--- src/rtl/ripple_sampler_pkg.sv ---
// ---------------------------------------------------------------------------
// ripple_sampler_pkg
//
// Shared types and helpers for the ripple counter sampler.
//   state_t   : sampler FSM states (IDLE / SETTLE / HOLD)
//   cnt_width : width of a counter that must be able to hold 0..limit
// ---------------------------------------------------------------------------
package ripple_sampler_pkg;

   typedef enum logic [1:0] {
      IDLE   = 2'b00,
      SETTLE = 2'b01,
      HOLD   = 2'b10
   } state_t;

   localparam int DEF_STABLE_CNT  = 2;
   localparam int DEF_TIMEOUT_CYC = 16;

   // One extra bit over $clog2 so the terminal value itself is representable
   // (e.g. a limit of 16 needs 5 bits, not 4).
   function automatic int cnt_width(input int limit);
      return $clog2(limit) + 1;
   endfunction

   localparam int DEF_MATCH_W = cnt_width(DEF_STABLE_CNT);
   localparam int DEF_TMO_W   = cnt_width(DEF_TIMEOUT_CYC);

endpackage

--- src/rtl/bit_sync.sv ---
// ---------------------------------------------------------------------------
// bit_sync
//
// Single-bit two-flop synchronizer into the clk domain.
//   clk   : destination clock
//   rst_n : asynchronous active-low reset, clears both stages
//   d     : asynchronous input bit
//   q     : synchronized bit, two rising edges behind d
// ---------------------------------------------------------------------------
module bit_sync (
   input  logic clk,
   input  logic rst_n,
   input  logic d,
   output logic q
);

   logic s1;

   // First stage may go metastable; second stage gives it a full cycle to resolve.
   always_ff @(posedge clk or negedge rst_n) begin
      if (!rst_n) begin
         s1 <= 1'b0;
         q  <= 1'b0;
      end else begin
         s1 <= d;
         q  <= s1;
      end
   end

endmodule

--- src/rtl/ripple_count_sampler.sv ---
// ---------------------------------------------------------------------------
// ripple_count_sampler
//
// Synchronizes the raw ripple counter bits, waits until the synchronized
// value has been stable for STABLE_CNT consecutive compares (or forces a
// capture after TIMEOUT_CYC cycles), and presents the captured count, the
// delta since the previous capture and a wrap flag on a valid/ready port.
//
// Ports:
//   clk         : system clock, rising edge
//   rst_n       : asynchronous active-low reset
//   cnt_raw     : raw ripple counter bits, asynchronous to clk
//   sample_req  : request one capture (only honoured in IDLE)
//   out_ready   : consumer accepts the presented result
//   out_valid   : result available
//   out_count   : captured count
//   out_delta   : out_count minus previous capture, mod 2^WIDTH
//   out_wrap    : out_count is below the previous capture
//   timeout_err : result was force-captured at timeout
//   busy        : state is not IDLE
// ---------------------------------------------------------------------------
module ripple_count_sampler #(
   parameter int WIDTH       = 4,
   parameter int STABLE_CNT  = 2,
   parameter int TIMEOUT_CYC = 16
) (
   input  logic             clk,
   input  logic             rst_n,
   input  logic [WIDTH-1:0] cnt_raw,
   input  logic             sample_req,
   input  logic             out_ready,
   output logic             out_valid,
   output logic [WIDTH-1:0] out_count,
   output logic [WIDTH-1:0] out_delta,
   output logic             out_wrap,
   output logic             timeout_err,
   output logic             busy
);

   import ripple_sampler_pkg::*;

   localparam int MW = cnt_width(STABLE_CNT);
   localparam int TW = cnt_width(TIMEOUT_CYC);

   state_t           state;
   state_t           next_state;
   logic [WIDTH-1:0] sync2;
   logic [WIDTH-1:0] prev;
   logic [WIDTH-1:0] last_count;
   logic [MW-1:0]    match_cnt;
   logic [TW-1:0]    tmo_cnt;
   logic [MW-1:0]    match_inc;
   logic [TW-1:0]    tmo_inc;
   logic             same;
   logic             stable_hit;
   logic             tmo_hit;
   logic             cap_en;
   logic             cap_tmo;
   logic [WIDTH-1:0] cap_val;

   // Every counter bit gets its own synchronizer; nothing else touches cnt_raw.
   for (genvar i = 0; i < WIDTH; i++) begin : g_sync
      bit_sync u_sync (
         .clk   (clk),
         .rst_n (rst_n),
         .d     (cnt_raw[i]),
         .q     (sync2[i])
      );
   end

   // Stable capture is judged on the incremented match count so it fires on
   // the very compare that makes the run long enough.
   assign same       = (sync2 == prev);
   assign match_inc  = match_cnt + 1'b1;
   assign tmo_inc    = tmo_cnt + 1'b1;
   assign stable_hit = same && (match_inc == MW'(STABLE_CNT));
   assign tmo_hit    = (tmo_inc == TW'(TIMEOUT_CYC));

   // State register.
   always_ff @(posedge clk or negedge rst_n) begin
      if (!rst_n) begin
         state <= IDLE;
      end else begin
         state <= next_state;
      end
   end

   // Next-state logic.
   always_comb begin
      next_state = state;
      case (state)
         IDLE:    if (sample_req) next_state = SETTLE;
         SETTLE:  if (stable_hit || tmo_hit) next_state = HOLD;
         HOLD:    if (out_valid && out_ready) next_state = IDLE;
         default: next_state = IDLE;
      endcase
   end

   // Output/control decode; a stable capture takes priority over a timeout
   // landing on the same edge.
   always_comb begin
      busy    = (state != IDLE);
      cap_en  = (state == SETTLE) && (stable_hit || tmo_hit);
      cap_tmo = !stable_hit;
      cap_val = stable_hit ? prev : sync2;
   end

   // Datapath: settle tracking, capture and result handshake.
   always_ff @(posedge clk or negedge rst_n) begin
      if (!rst_n) begin
         prev        <= '0;
         last_count  <= '0;
         match_cnt   <= '0;
         tmo_cnt     <= '0;
         out_valid   <= 1'b0;
         out_count   <= '0;
         out_delta   <= '0;
         out_wrap    <= 1'b0;
         timeout_err <= 1'b0;
      end else begin
         case (state)
            IDLE: begin
               if (sample_req) begin
                  prev      <= sync2;
                  match_cnt <= '0;
                  tmo_cnt   <= '0;
               end
            end
            SETTLE: begin
               tmo_cnt <= tmo_inc;
               if (same) begin
                  match_cnt <= match_inc;
               end else begin
                  match_cnt <= '0;
                  prev      <= sync2;
               end
               if (cap_en) begin
                  out_count   <= cap_val;
                  out_delta   <= cap_val - last_count;
                  out_wrap    <= (cap_val < last_count);
                  timeout_err <= cap_tmo;
                  last_count  <= cap_val;
                  out_valid   <= 1'b1;
               end
            end
            HOLD: begin
               if (out_valid && out_ready) begin
                  out_valid <= 1'b0;
               end
            end
            default: ;
         endcase
      end
   end

endmodule
--- config.mk ---
export PLATFORM = asap7
export DESIGN_NAME = ripple_count_sampler
export DESIGN_NICKNAME = d
export VERILOG_FILES = /design/src/rtl/ripple_sampler_pkg.sv /design/src/rtl/bit_sync.sv /design/src/rtl/ripple_count_sampler.sv
export SDC_FILE = /design/constraint.sdc
export NUM_CORES = 1
export LEC_CHECK = 0
export ABC_AREA = 0
export BUFFER_PORTS_ARGS = -buffer_cell BUFx2_ASAP7_75t_R
export CAP_MARGIN = 20
export CELL_PAD_IN_SITES_DETAIL_PLACEMENT = 1
export CELL_PAD_IN_SITES_GLOBAL_PLACEMENT = 2
export CORE_UTILIZATION = 41
export CORNER = TC
export CTS_BUF_LIST = BUFx8_ASAP7_75t_R BUFx16f_ASAP7_75t_R
export CTS_CLUSTER_SIZE = 12
export DETAILED_ROUTE_END_ITERATION = 6
export PLACE_DENSITY = 0.8
export RECOVER_POWER = 25
export SLEW_MARGIN = 20
export SYNTH_ARGS = -nofsm -noshare
export SYNTH_HDL_FRONTEND = slang
export SYNTH_SLANG_ARGS = --single-unit
--- constraint.sdc ---
# times in ps, capacitances in fF
create_clock -name clk -period 320 [get_ports clk]
set_input_delay 96 -clock clk [delete_from_list [all_inputs] [get_ports clk]]
set_output_delay 96 -clock clk [all_outputs]
set_load 2 [all_outputs]
==> results of run 1 <==
worst max-delay path, cell delays in order, from the launching register on:
cell	delay (ps)
DFFASRHQNx1	89
INVx1	28
BUFx2	27
where the power goes:
part           switching [mW]  leakage (nW)  internal (mW)
Combinational           0.131          12.0          0.147
Clock                  0.0434          1.53         0.0650
Sequential             0.0419          5.61          0.167
Total                   0.217          19.1          0.379
cell families (layout without fill, tap and decap cells):
kind of cell | after synthesis | after routing | synth area share
AOI/OAI and AO/OA | 50 | 50 | 0.238
xor gates and xnor gates | 12 | 12 | 0.0767
adders and majority gates | 3 | 3 | 0.0186
buffers and inverters | 39 | 66 | 0.0924
DFF | 32 | 32 | 0.484
other | 1 | 32 | 0.00174
and+or+nand+nor | 24 | 24 | 0.0884
registers in the layout (all words and copies together) (netlist names):
register,cells
g_sync.u_sync.q,4
timeout_err,1
last_count,4
match_cnt,2
out_wrap,1
g_sync.u_sync.s1,4
state,2
out_valid,1
prev,4
tmo_cnt,5
out_delta,4
final cells by class:
| type | instances | area (sq um) |
|---|---|---|
| flip-flops and latches | 32 | 12.1 |
| tie cells | 32 | 1.40 |
| fillers | 382 | 28.3 |
| multi-input cells | 89 | 10.6 |
| clock inverters | 2 | 0.117 |
| well taps | 56 | 1.63 |
| inverters | 29 | 1.28 |
| repair buffers | 29 | 2.26 |
| clock buffers | 6 | 1.05 |
cell usage after synthesis (all sizes together), types with 4 or more instances:
library cell   n  area, sq um
AO21           9        0.802
AO31           4        0.933
AOI21          9         1.05
BUF           10         1.04
DFFASRHQN     32         12.1
INV           29         1.28
NAND2          7        0.612
OA21           8        0.816
OA211         10         1.17
OAI21          5        0.583
XNOR2          8         1.28
XOR2           4        0.642
routing by layer:
metal  vias up  track usage  share of wire
M5           0       0.0156          0.024
M4          12       0.0221          0.051
M6           0            0              0
M1         617            -              -
M3          49        0.122           0.51
M2         936        0.140           0.41
M7           -            0              0
worst max-delay path by stage:
stage | startpoint | to | slack [ps] | cells past startpoint
floorplan | g_sync[1].u_sync.q$_DFF_PN0_ | out_delta[3]$_DFFE_PN0P_ | 52 | 7
global placement | tmo_cnt[1]$_DFFE_PN0P_ | out_wrap$_DFFE_PN0P_ | 40 | 4
detailed placement | tmo_cnt[1]$_DFFE_PN0P_ | out_delta[0]$_DFFE_PN0P_ | 33 | 5
CTS | last_count[2]$_DFFE_PN0P_ | out_count[2] | 32 | 2
global route | tmo_cnt[1]$_DFFE_PN0P_ | out_delta[0]$_DFFE_PN0P_ | 21 | 5
finish | last_count[2]$_DFFE_PN0P_ | out_count[2] | 31 | 2
stage by stage:
step,utilization,std cells,hold slack (ps),worst slack (ps)
after floorplan,-,192,46.6,51.5
after global placement,0.498,267,46.9,40.1
after detailed placement,0.498,267,48.1,33.3
after CTS,0.518,275,46.5,32.4
after global routing,0.518,275,47.2,20.6
final,0.518,275,45.0,31.4
==> impl_metrics.py, run 1 <==
metrics = {
    "clock_tree": {
        "cts-resized-gates": 0,
        "path_clk_slew_ps": 16,
        "cts_root_buf": "BUFx8",
        "cts_hold_buf": 0,
        "cts_tree": "built",
        "clk_latency_ps": 48,
        "clock-sinks": 32,
        "cts.path.max_buffers": 2,
        "h-tree-depth": 2,
        "post-cts-setup-buffer-count": 0,
        "numCtsBuffers": 5,
    },
    "worst_setup_path": {
        "worstRegToRegCells": 5,
        "worstReg2RegEnd": "out_delta[0]$_DFFE_PN0P_",
        "worst_setup_path_start_kind": "flip-flop",
        "cp.required_ps": 224,
        "worst_setup_path_end_kind": "output pin",
        "rrSetupSlack_ps": 32,
        "reg2reg_from": "tmo_cnt[1]$_DFFE_PN0P_",
        "crit_type": "reg -> out",
        "cp.arrival_ps": 193,
        "cp_max_fo": 8,
    },
    "floorplan": {
        "dieWidth_um": 9.82,
        "ioPinCount": 20,
        "fp.dieH_um": 9.82,
        "die_area_sq_um": 96.4,
        "start_util": 0.427,
        "rows": 28,
        "core_sq_um": 58.8,
    },
    "sta": {
        "setup_viol": 0,
        "grt_setup_unrepaired": "false",
        "fmax_mhz": 3460,
        "hold_viol": 0,
        "setup-tns-final_ps": 0,
        "slew_viol_final": 0,
        "final.min_clock_period_ps": 289,
        "post-route-period-util": 0.902,
        "worst_slew_pin_slew_ps": 144,
        "slew_headroom": 0.549,
        "finClkSkew_ps": 2.97,
    },
    "global_route": {
        "grt_pass1_wl_um": 764,
        "grt_max_degree": 33,
        "grt_pass1_vias": 1568,
        "grtUsageTotal": 0.0614,
        "grt.overflow.total": 0,
    },
    "logic_synthesis": {
        "synth_warnings": 1,
        "yosysSeqAreaShare": 0.484,
        "synth_seq_cells": 32,
        "synth_ff_type": "DFFASRHQNx1",
        "ys_types": 31,
        "synth_cells": 161,
        "synthArstFlopShare": 1.00,
        "synth_area_sq_um": 25.1,
        "avgSynthCellArea_sq_um": 0.156,
    },
    "routing": {
        "wire_per_inst_um": 1.64,
        "routed_wl_um": 452,
        "drt_iter0_markers": 54,
        "wl_m4_um": 23,
        "drc": 0,
        "drt_first_pass_iters": 3,
        "ant_nets": 0,
        "drt-m2-wl_um": 186,
        "avgViaCountPerCell": 5.87,
        "dr_total_vias": 1614,
        "m3_length_um": 230,
    },
    "layout": {
        "design_area_sq_um": 30.5,
        "layout.nets": 227,
        "n_antenna_cell": 0,
        "layout.cells.most_common_list": "DFFASRHQNx1 (32), TIEHIx1 (32), INVx1 (28)",
        "drive_gt1_frac": 0.361,
        "area_growth_pct": 21.5,
    },
    "power_and_ir_drop": {
        "p_leak_nw": 19.1,
        "power.density_mw_per_mm2": 19600,
        "power.total_mw": 0.596,
        "ir_drop_uv": 4170,
    },
    "worst_hold_path": {
        "hold_path.class": "reg -> reg",
        "min_to": "g_sync[3].u_sync.q$_DFF_PN0_",
        "hold_depth": 1,
        "hold_path.startpoint": "g_sync[3].u_sync.s1$_DFF_PN0_",
    },
    "placed_design": {
        "portBuffers": 19,
        "dp_hpwl_um": 353,
        "place_congestion": 0.537,
        "placed_area_sq_um": 29.3,
    },
    "status": {
        "status": "finished clean",
    },
    "run": {
        "maxCapViolCount": 0,
    },
}
Power figures use the tool's default switching activity.
==> run 2, diff against run 1 <==
- ABC_AREA: 0 -> unset
- CORE_UTILIZATION: 41 -> 44
- PLACE_DENSITY: 0.8 -> 0.85
- TNS_END_PERCENT: unset -> 20
- clock period: 320 -> 340 ps (I/O delays scaled with it)
==> run 2 against run 1 <==
Final area decreased by 1.7%. Largest cell class unchanged. Global-route usage is 0.37 points higher. Critical path type is now reg -> reg. Wire length is 0.22% higher. Clock skew decreased by 0.86 ps. Power fell by 5.7%. Utilization is 2.9 points higher.
==> impl_metrics.py, run 2 (synthesis results as in run 1) <==
metrics = {
    "worst_setup_path": {
        "worst-path-buf-inv": 0,
        "worst_setup_path_end_kind": "flip-flop",
        "worstPathCellList": "OR3x1 -> OR5x1 -> OAI21x1 -> OR2x2",
        "cp.required_ps": 369,
        "crit_path_top_delay_cell": "OR5x1",
        "cp_slowest_stage_delay_ps": 80,
        "worst_setup_path_start_kind": "flip-flop",
        "cp_max_fo": 12,
        "cp.arrival_ps": 336,
        "cpLargestDelayFamily": "simple AND/OR/NAND/NOR gates",
        "crit_type": "reg -> reg",
    },
    "layout": {
        "layout.nets": 221,
        "design_area_sq_um": 29.9,
        "n_antenna_cell": 0,
        "largest_reg_flops": 5,
        "layout.cells.most_common_list": "DFFASRHQNx1 (32), TIEHIx1 (32), INVx1 (28)",
        "drive_gt1_frac": 0.340,
        "final_util": 0.547,
        "regMostFlops": "tmo_cnt",
        "fill_cells": 378,
        "fin_cells": 266,
        "area_growth_pct": 19.4,
    },
    "floorplan": {
        "fp.dieH_um": 9.55,
        "die_area_sq_um": 91.2,
        "dieWidth_um": 9.55,
        "ioPinCount": 20,
        "start_util": 0.458,
        "core_sq_um": 54.7,
        "rows": 27,
    },
    "clock_tree": {
        "clk_latency_ps": 47,
        "cts_tree": "built",
        "numCtsBuffers": 5,
        "h-tree-depth": 2,
        "cts-resized-gates": 0,
        "path_clk_slew_ps": 14,
        "cts_root_buf": "BUFx8",
        "clock-sinks": 32,
        "cts_hold_buf": 0,
        "post-cts-setup-buffer-count": 0,
        "cts.path.max_buffers": 2,
    },
    "routing": {
        "dr_total_vias": 1627,
        "routed_wl_um": 453,
        "drt_iter0_markers": 35,
        "avgViaCountPerCell": 6.12,
        "drt_first_pass_iters": 2,
        "ant_nets": 0,
        "drc": 0,
        "wire_per_inst_um": 1.70,
    },
    "global_route": {
        "m4_usage": 0.0239,
        "grt_pass1_wl_um": 732,
        "grt_busiest_layer": "M2",
        "grt_pass1_vias": 1572,
        "grtUsagem2": 0.137,
        "grtUsageTotal": 0.0652,
        "grt_max_degree": 33,
        "grt.overflow.total": 0,
        "grtUsagem3": 0.135,
    },
    "sta": {
        "hold_viol": 0,
        "setup_slack_ps": 33.2,
        "fmax_mhz": 3260,
        "setup-tns-final_ps": 0,
        "worst_slew_pin_slew_ps": 140,
        "final.min_clock_period_ps": 307,
        "post-route-period-util": 0.902,
        "slew_viol_final": 0,
        "grt_setup_unrepaired": "false",
        "finClkSkew_ps": 2.11,
        "slew_headroom": 0.561,
        "setup_viol": 0,
        "holdWs_ps": 46.8,
    },
    "placed_design": {
        "place_ws_ps": 37.4,
        "place_congestion": 0.559,
        "placedCellCount": 259,
        "portBuffers": 19,
        "placed_area_sq_um": 28.7,
        "dp_hpwl_um": 343,
    },
    "power_and_ir_drop": {
        "ir_drop_uv": 3160,
        "power.density_mw_per_mm2": 18800,
        "power.total_mw": 0.562,
        "p_leak_nw": 18.5,
    },
    "run": {
        "maxCapViolCount": 0,
    },
    "worst_hold_path": {
        "hold_path.class": "reg -> reg",
    },
    "status": {
        "status": "finished clean",
    },
}
-- run 2: changes by cell type in the layout (fill, tap and decap cells not counted) --
cell,previous run,this run
BUFx8,6,7
INVx2,3,1
BUFx3,10,4
-- run 2: area by class of cell --
cell class	count	area (sq um)	share of cell area
clock buffers	7	1.22	0.0409
well taps	54	1.57	0.0526
flip-flops and latches	32	12.1	0.405
tie cells	32	1.40	0.0468
multi-input cells	89	10.6	0.354
repair buffers	23	1.74	0.0580
inverters	29	1.28	0.0429
-- run 2: report_power, final --
group	switching [mW]	internal (mW)	leakage, nW
Sequential	0.0442	0.158	5.61
Combinational	0.120	0.133	11.3
Clock	0.0376	0.0695	1.67
-- run 2: layer usage --
layer	wire [um]	vias to the layer above
M2	177	947
M5	14	0
M4	27	15
M7	0	-
M3	234	61
M6	0	0
M1	-	604
-- run 2: final timing paths --
check / from / cells after the start / end / slack, ps
max in group asynchronous: rst_n / 1 / state[1]$_DFFE_PN0P_ / 231
hold reg to reg: g_sync[0].u_sync.s1$_DFF_PN0_ / 1 / g_sync[0].u_sync.q$_DFF_PN0_ / 47
setup / recovery: tmo_cnt[0]$_DFFE_PN0P_ / 4 / state[1]$_DFFE_PN0P_ / 33
setup reg to reg: tmo_cnt[0]$_DFFE_PN0P_ / 4 / state[1]$_DFFE_PN0P_ / 33
min in group asynchronous: rst_n / 1 / g_sync[0].u_sync.s1$_DFF_PN0_ / 75
hold / removal: g_sync[0].u_sync.s1$_DFF_PN0_ / 1 / g_sync[0].u_sync.q$_DFF_PN0_ / 47
==> run 3, diff against run 2 <==
- CELL_PAD_IN_SITES_DETAIL_PLACEMENT: 1 -> unset
- CELL_PAD_IN_SITES_GLOBAL_PLACEMENT: 2 -> unset
- CORE_UTILIZATION: 44 -> 60
- PLACE_DENSITY: 0.85 -> 0.82
==> run 3 against run 2 <==
Via count fell by 0.68%. Combinational power hardly changed. Count of clock-buffer cells in the layout did not move. Final area is 0.24% lower. Critical path type unchanged. Register-to-register slack about the same.
==> impl_metrics.py, run 3 (synthesis results as in run 1) <==
metrics = {
    "routing": {
        "routed_wl_um": 416,
        "drc": 0,
        "wire_per_inst_um": 1.60,
        "drt_iter0_markers": 48,
        "avgViaCountPerCell": 6.22,
        "ant_nets": 0,
        "dr_total_vias": 1616,
        "drt_first_pass_iters": 4,
    },
    "worst_hold_path": {
        "hold_path.startpoint": "g_sync[1].u_sync.s1$_DFF_PN0_",
        "hold_depth": 1,
        "min_to": "g_sync[1].u_sync.q$_DFF_PN0_",
        "hold_path.class": "reg -> reg",
    },
    "layout": {
        "layout.cells.most_common_list": "DFFASRHQNx1 (32), TIEHIx1 (32), INVx1 (28)",
        "drive_gt1_frac": 0.346,
        "design_area_sq_um": 29.9,
        "multi_input_comb_area_sq_um": 10.6,
        "layout.nets": 222,
        "fill_cells": 195,
        "largest_reg_flops": 5,
        "seqCellArea_sq_um": 12.1,
        "regMostFlops": "tmo_cnt",
        "area_growth_pct": 19.1,
        "n_antenna_cell": 0,
    },
    "sta": {
        "setup-tns-final_ps": 0,
        "fmax_mhz": 3270,
        "final.min_clock_period_ps": 306,
        "finClkSkew_ps": 1.99,
        "setup_viol": 0,
        "worst_slew_pin_slew_ps": 137,
        "post-route-period-util": 0.900,
        "slew_viol_final": 0,
        "hold_viol": 0,
        "grt_setup_unrepaired": "false",
        "slew_headroom": 0.572,
    },
    "global_route": {
        "grtUsageTotal": 0.0803,
        "grt_max_degree": 33,
        "grt_pass1_wl_um": 688,
        "grt_pass1_vias": 1462,
        "grt.overflow.total": 0,
    },
    "clock_tree": {
        "cts_tree": "built",
        "post-cts-setup-buffer-count": 0,
        "path_clk_slew_ps": 14,
        "numCtsBuffers": 5,
        "cts-resized-gates": 0,
        "cts_root_buf": "BUFx8",
        "clk_latency_ps": 47,
        "h-tree-depth": 2,
        "cts_hold_buf": 0,
        "clock-sinks": 32,
        "cts.path.max_buffers": 2,
    },
    "floorplan": {
        "die_area_sq_um": 71.6,
        "dieWidth_um": 8.46,
        "core_sq_um": 39.9,
        "fp.dieH_um": 8.46,
        "rows": 23,
        "ioPinCount": 20,
        "start_util": 0.628,
    },
    "placed_design": {
        "dp_hpwl_um": 324,
        "placed_area_sq_um": 28.6,
        "place_congestion": 0.500,
        "portBuffers": 19,
    },
    "power_and_ir_drop": {
        "ir_drop_uv": 6760,
        "p_leak_nw": 18.6,
        "power.density_mw_per_mm2": 18800,
        "pwr-share-clk": 0.194,
        "comb_power_share": 0.449,
        "p_switching_mw": 0.201,
        "p_int_mw": 0.361,
        "seqPwrFrac": 0.358,
        "switching_share": 0.358,
    },
    "worst_setup_path": {
        "rrSetupSlack_ps": 34,
        "worstRegToRegCells": 4,
        "cp.arrival_ps": 336,
        "crit_type": "reg -> reg",
        "worst_setup_path_end_kind": "flip-flop",
        "cp.required_ps": 370,
        "worst_setup_path_start_kind": "flip-flop",
        "cp_max_fo": 12,
        "worstReg2RegEnd": "state[1]$_DFFE_PN0P_",
        "reg2reg_from": "tmo_cnt[2]$_DFFE_PN0P_",
    },
    "status": {
        "status": "finished clean",
    },
    "run": {
        "maxCapViolCount": 0,
    },
}
## run 3: cell count changes in the layout (fill, tap and decap cells not counted), sizes merged
| cell | change |
|---|---|
| INV | +1 |
| BUF | +1 |
## run 3: metal layers
layer | part of all wire | up-vias | global-route usage | wire (um)
M2 | 0.33 | 874 | 0.169 | 137
M6 | 0 | 0 | 0 | 0
M5 | 0.026 | 0 | 0.0252 | 11
M3 | 0.53 | 120 | 0.164 | 219
M7 | 0 | - | 0 | 0
M1 | - | 607 | - | -
M4 | 0.11 | 15 | 0.0360 | 47
## run 3: how the worst max path moves through the flow
stage	startpoint	to	cells after the start
finish	tmo_cnt[2]$_DFFE_PN0P_	state[1]$_DFFE_PN0P_	4
global route	tmo_cnt[2]$_DFFE_PN0P_	state[1]$_DFFE_PN0P_	4
CTS	tmo_cnt[2]$_DFFE_PN0P_	state[1]$_DFFE_PN0P_	4
detailed placement	tmo_cnt[2]$_DFFE_PN0P_	state[1]$_DFFE_PN0P_	4
global placement	tmo_cnt[2]$_DFFE_PN0P_	state[1]$_DFFE_PN0P_	4
floorplan	g_sync[1].u_sync.q$_DFF_PN0_	out_delta[3]$_DFFE_PN0P_	7
## run 3: per-stage QoR
stage               utilization  hold slack (ps)  instances  setup slack [ps]  total power [mW]
floorplan                     -             46.6        192              71.5             0.408
global placement          0.716             47.1        252              46.6             0.447
detailed placement        0.716             47.8        252              36.9             0.455
CTS                       0.748             47.5        260              36.0             0.563
global route              0.748             48.1        260              22.3             0.581
finish                    0.748             47.5        260              34.0             0.562
## run 3: final cells by class
type	count	area share
multi-input combinational	89	0.354
clock inverter	1	0.00244
tap	46	0.0449
clock buffer	7	0.0410
timing repair buffer	24	0.0610
inverter	29	0.0430
tie	32	0.0469
sequential	32	0.406
## run 3: critical path: stages, from the launching register on
cell and delay [ps]:
DFFASRHQNx1 76, OR3x1 42, OR5x1 79, OAI21x1 50, OR2x2 41
## run 3: power by group through the flow
stage	sequential (mW)	combinational (mW)	clock [mW]
after global routing	0.204	0.264	0.113
after floorplan	0.191	0.217	0
after CTS	0.200	0.253	0.110
after global placement	0.201	0.247	0
final	0.201	0.252	0.109
after detailed placement	0.203	0.252	0
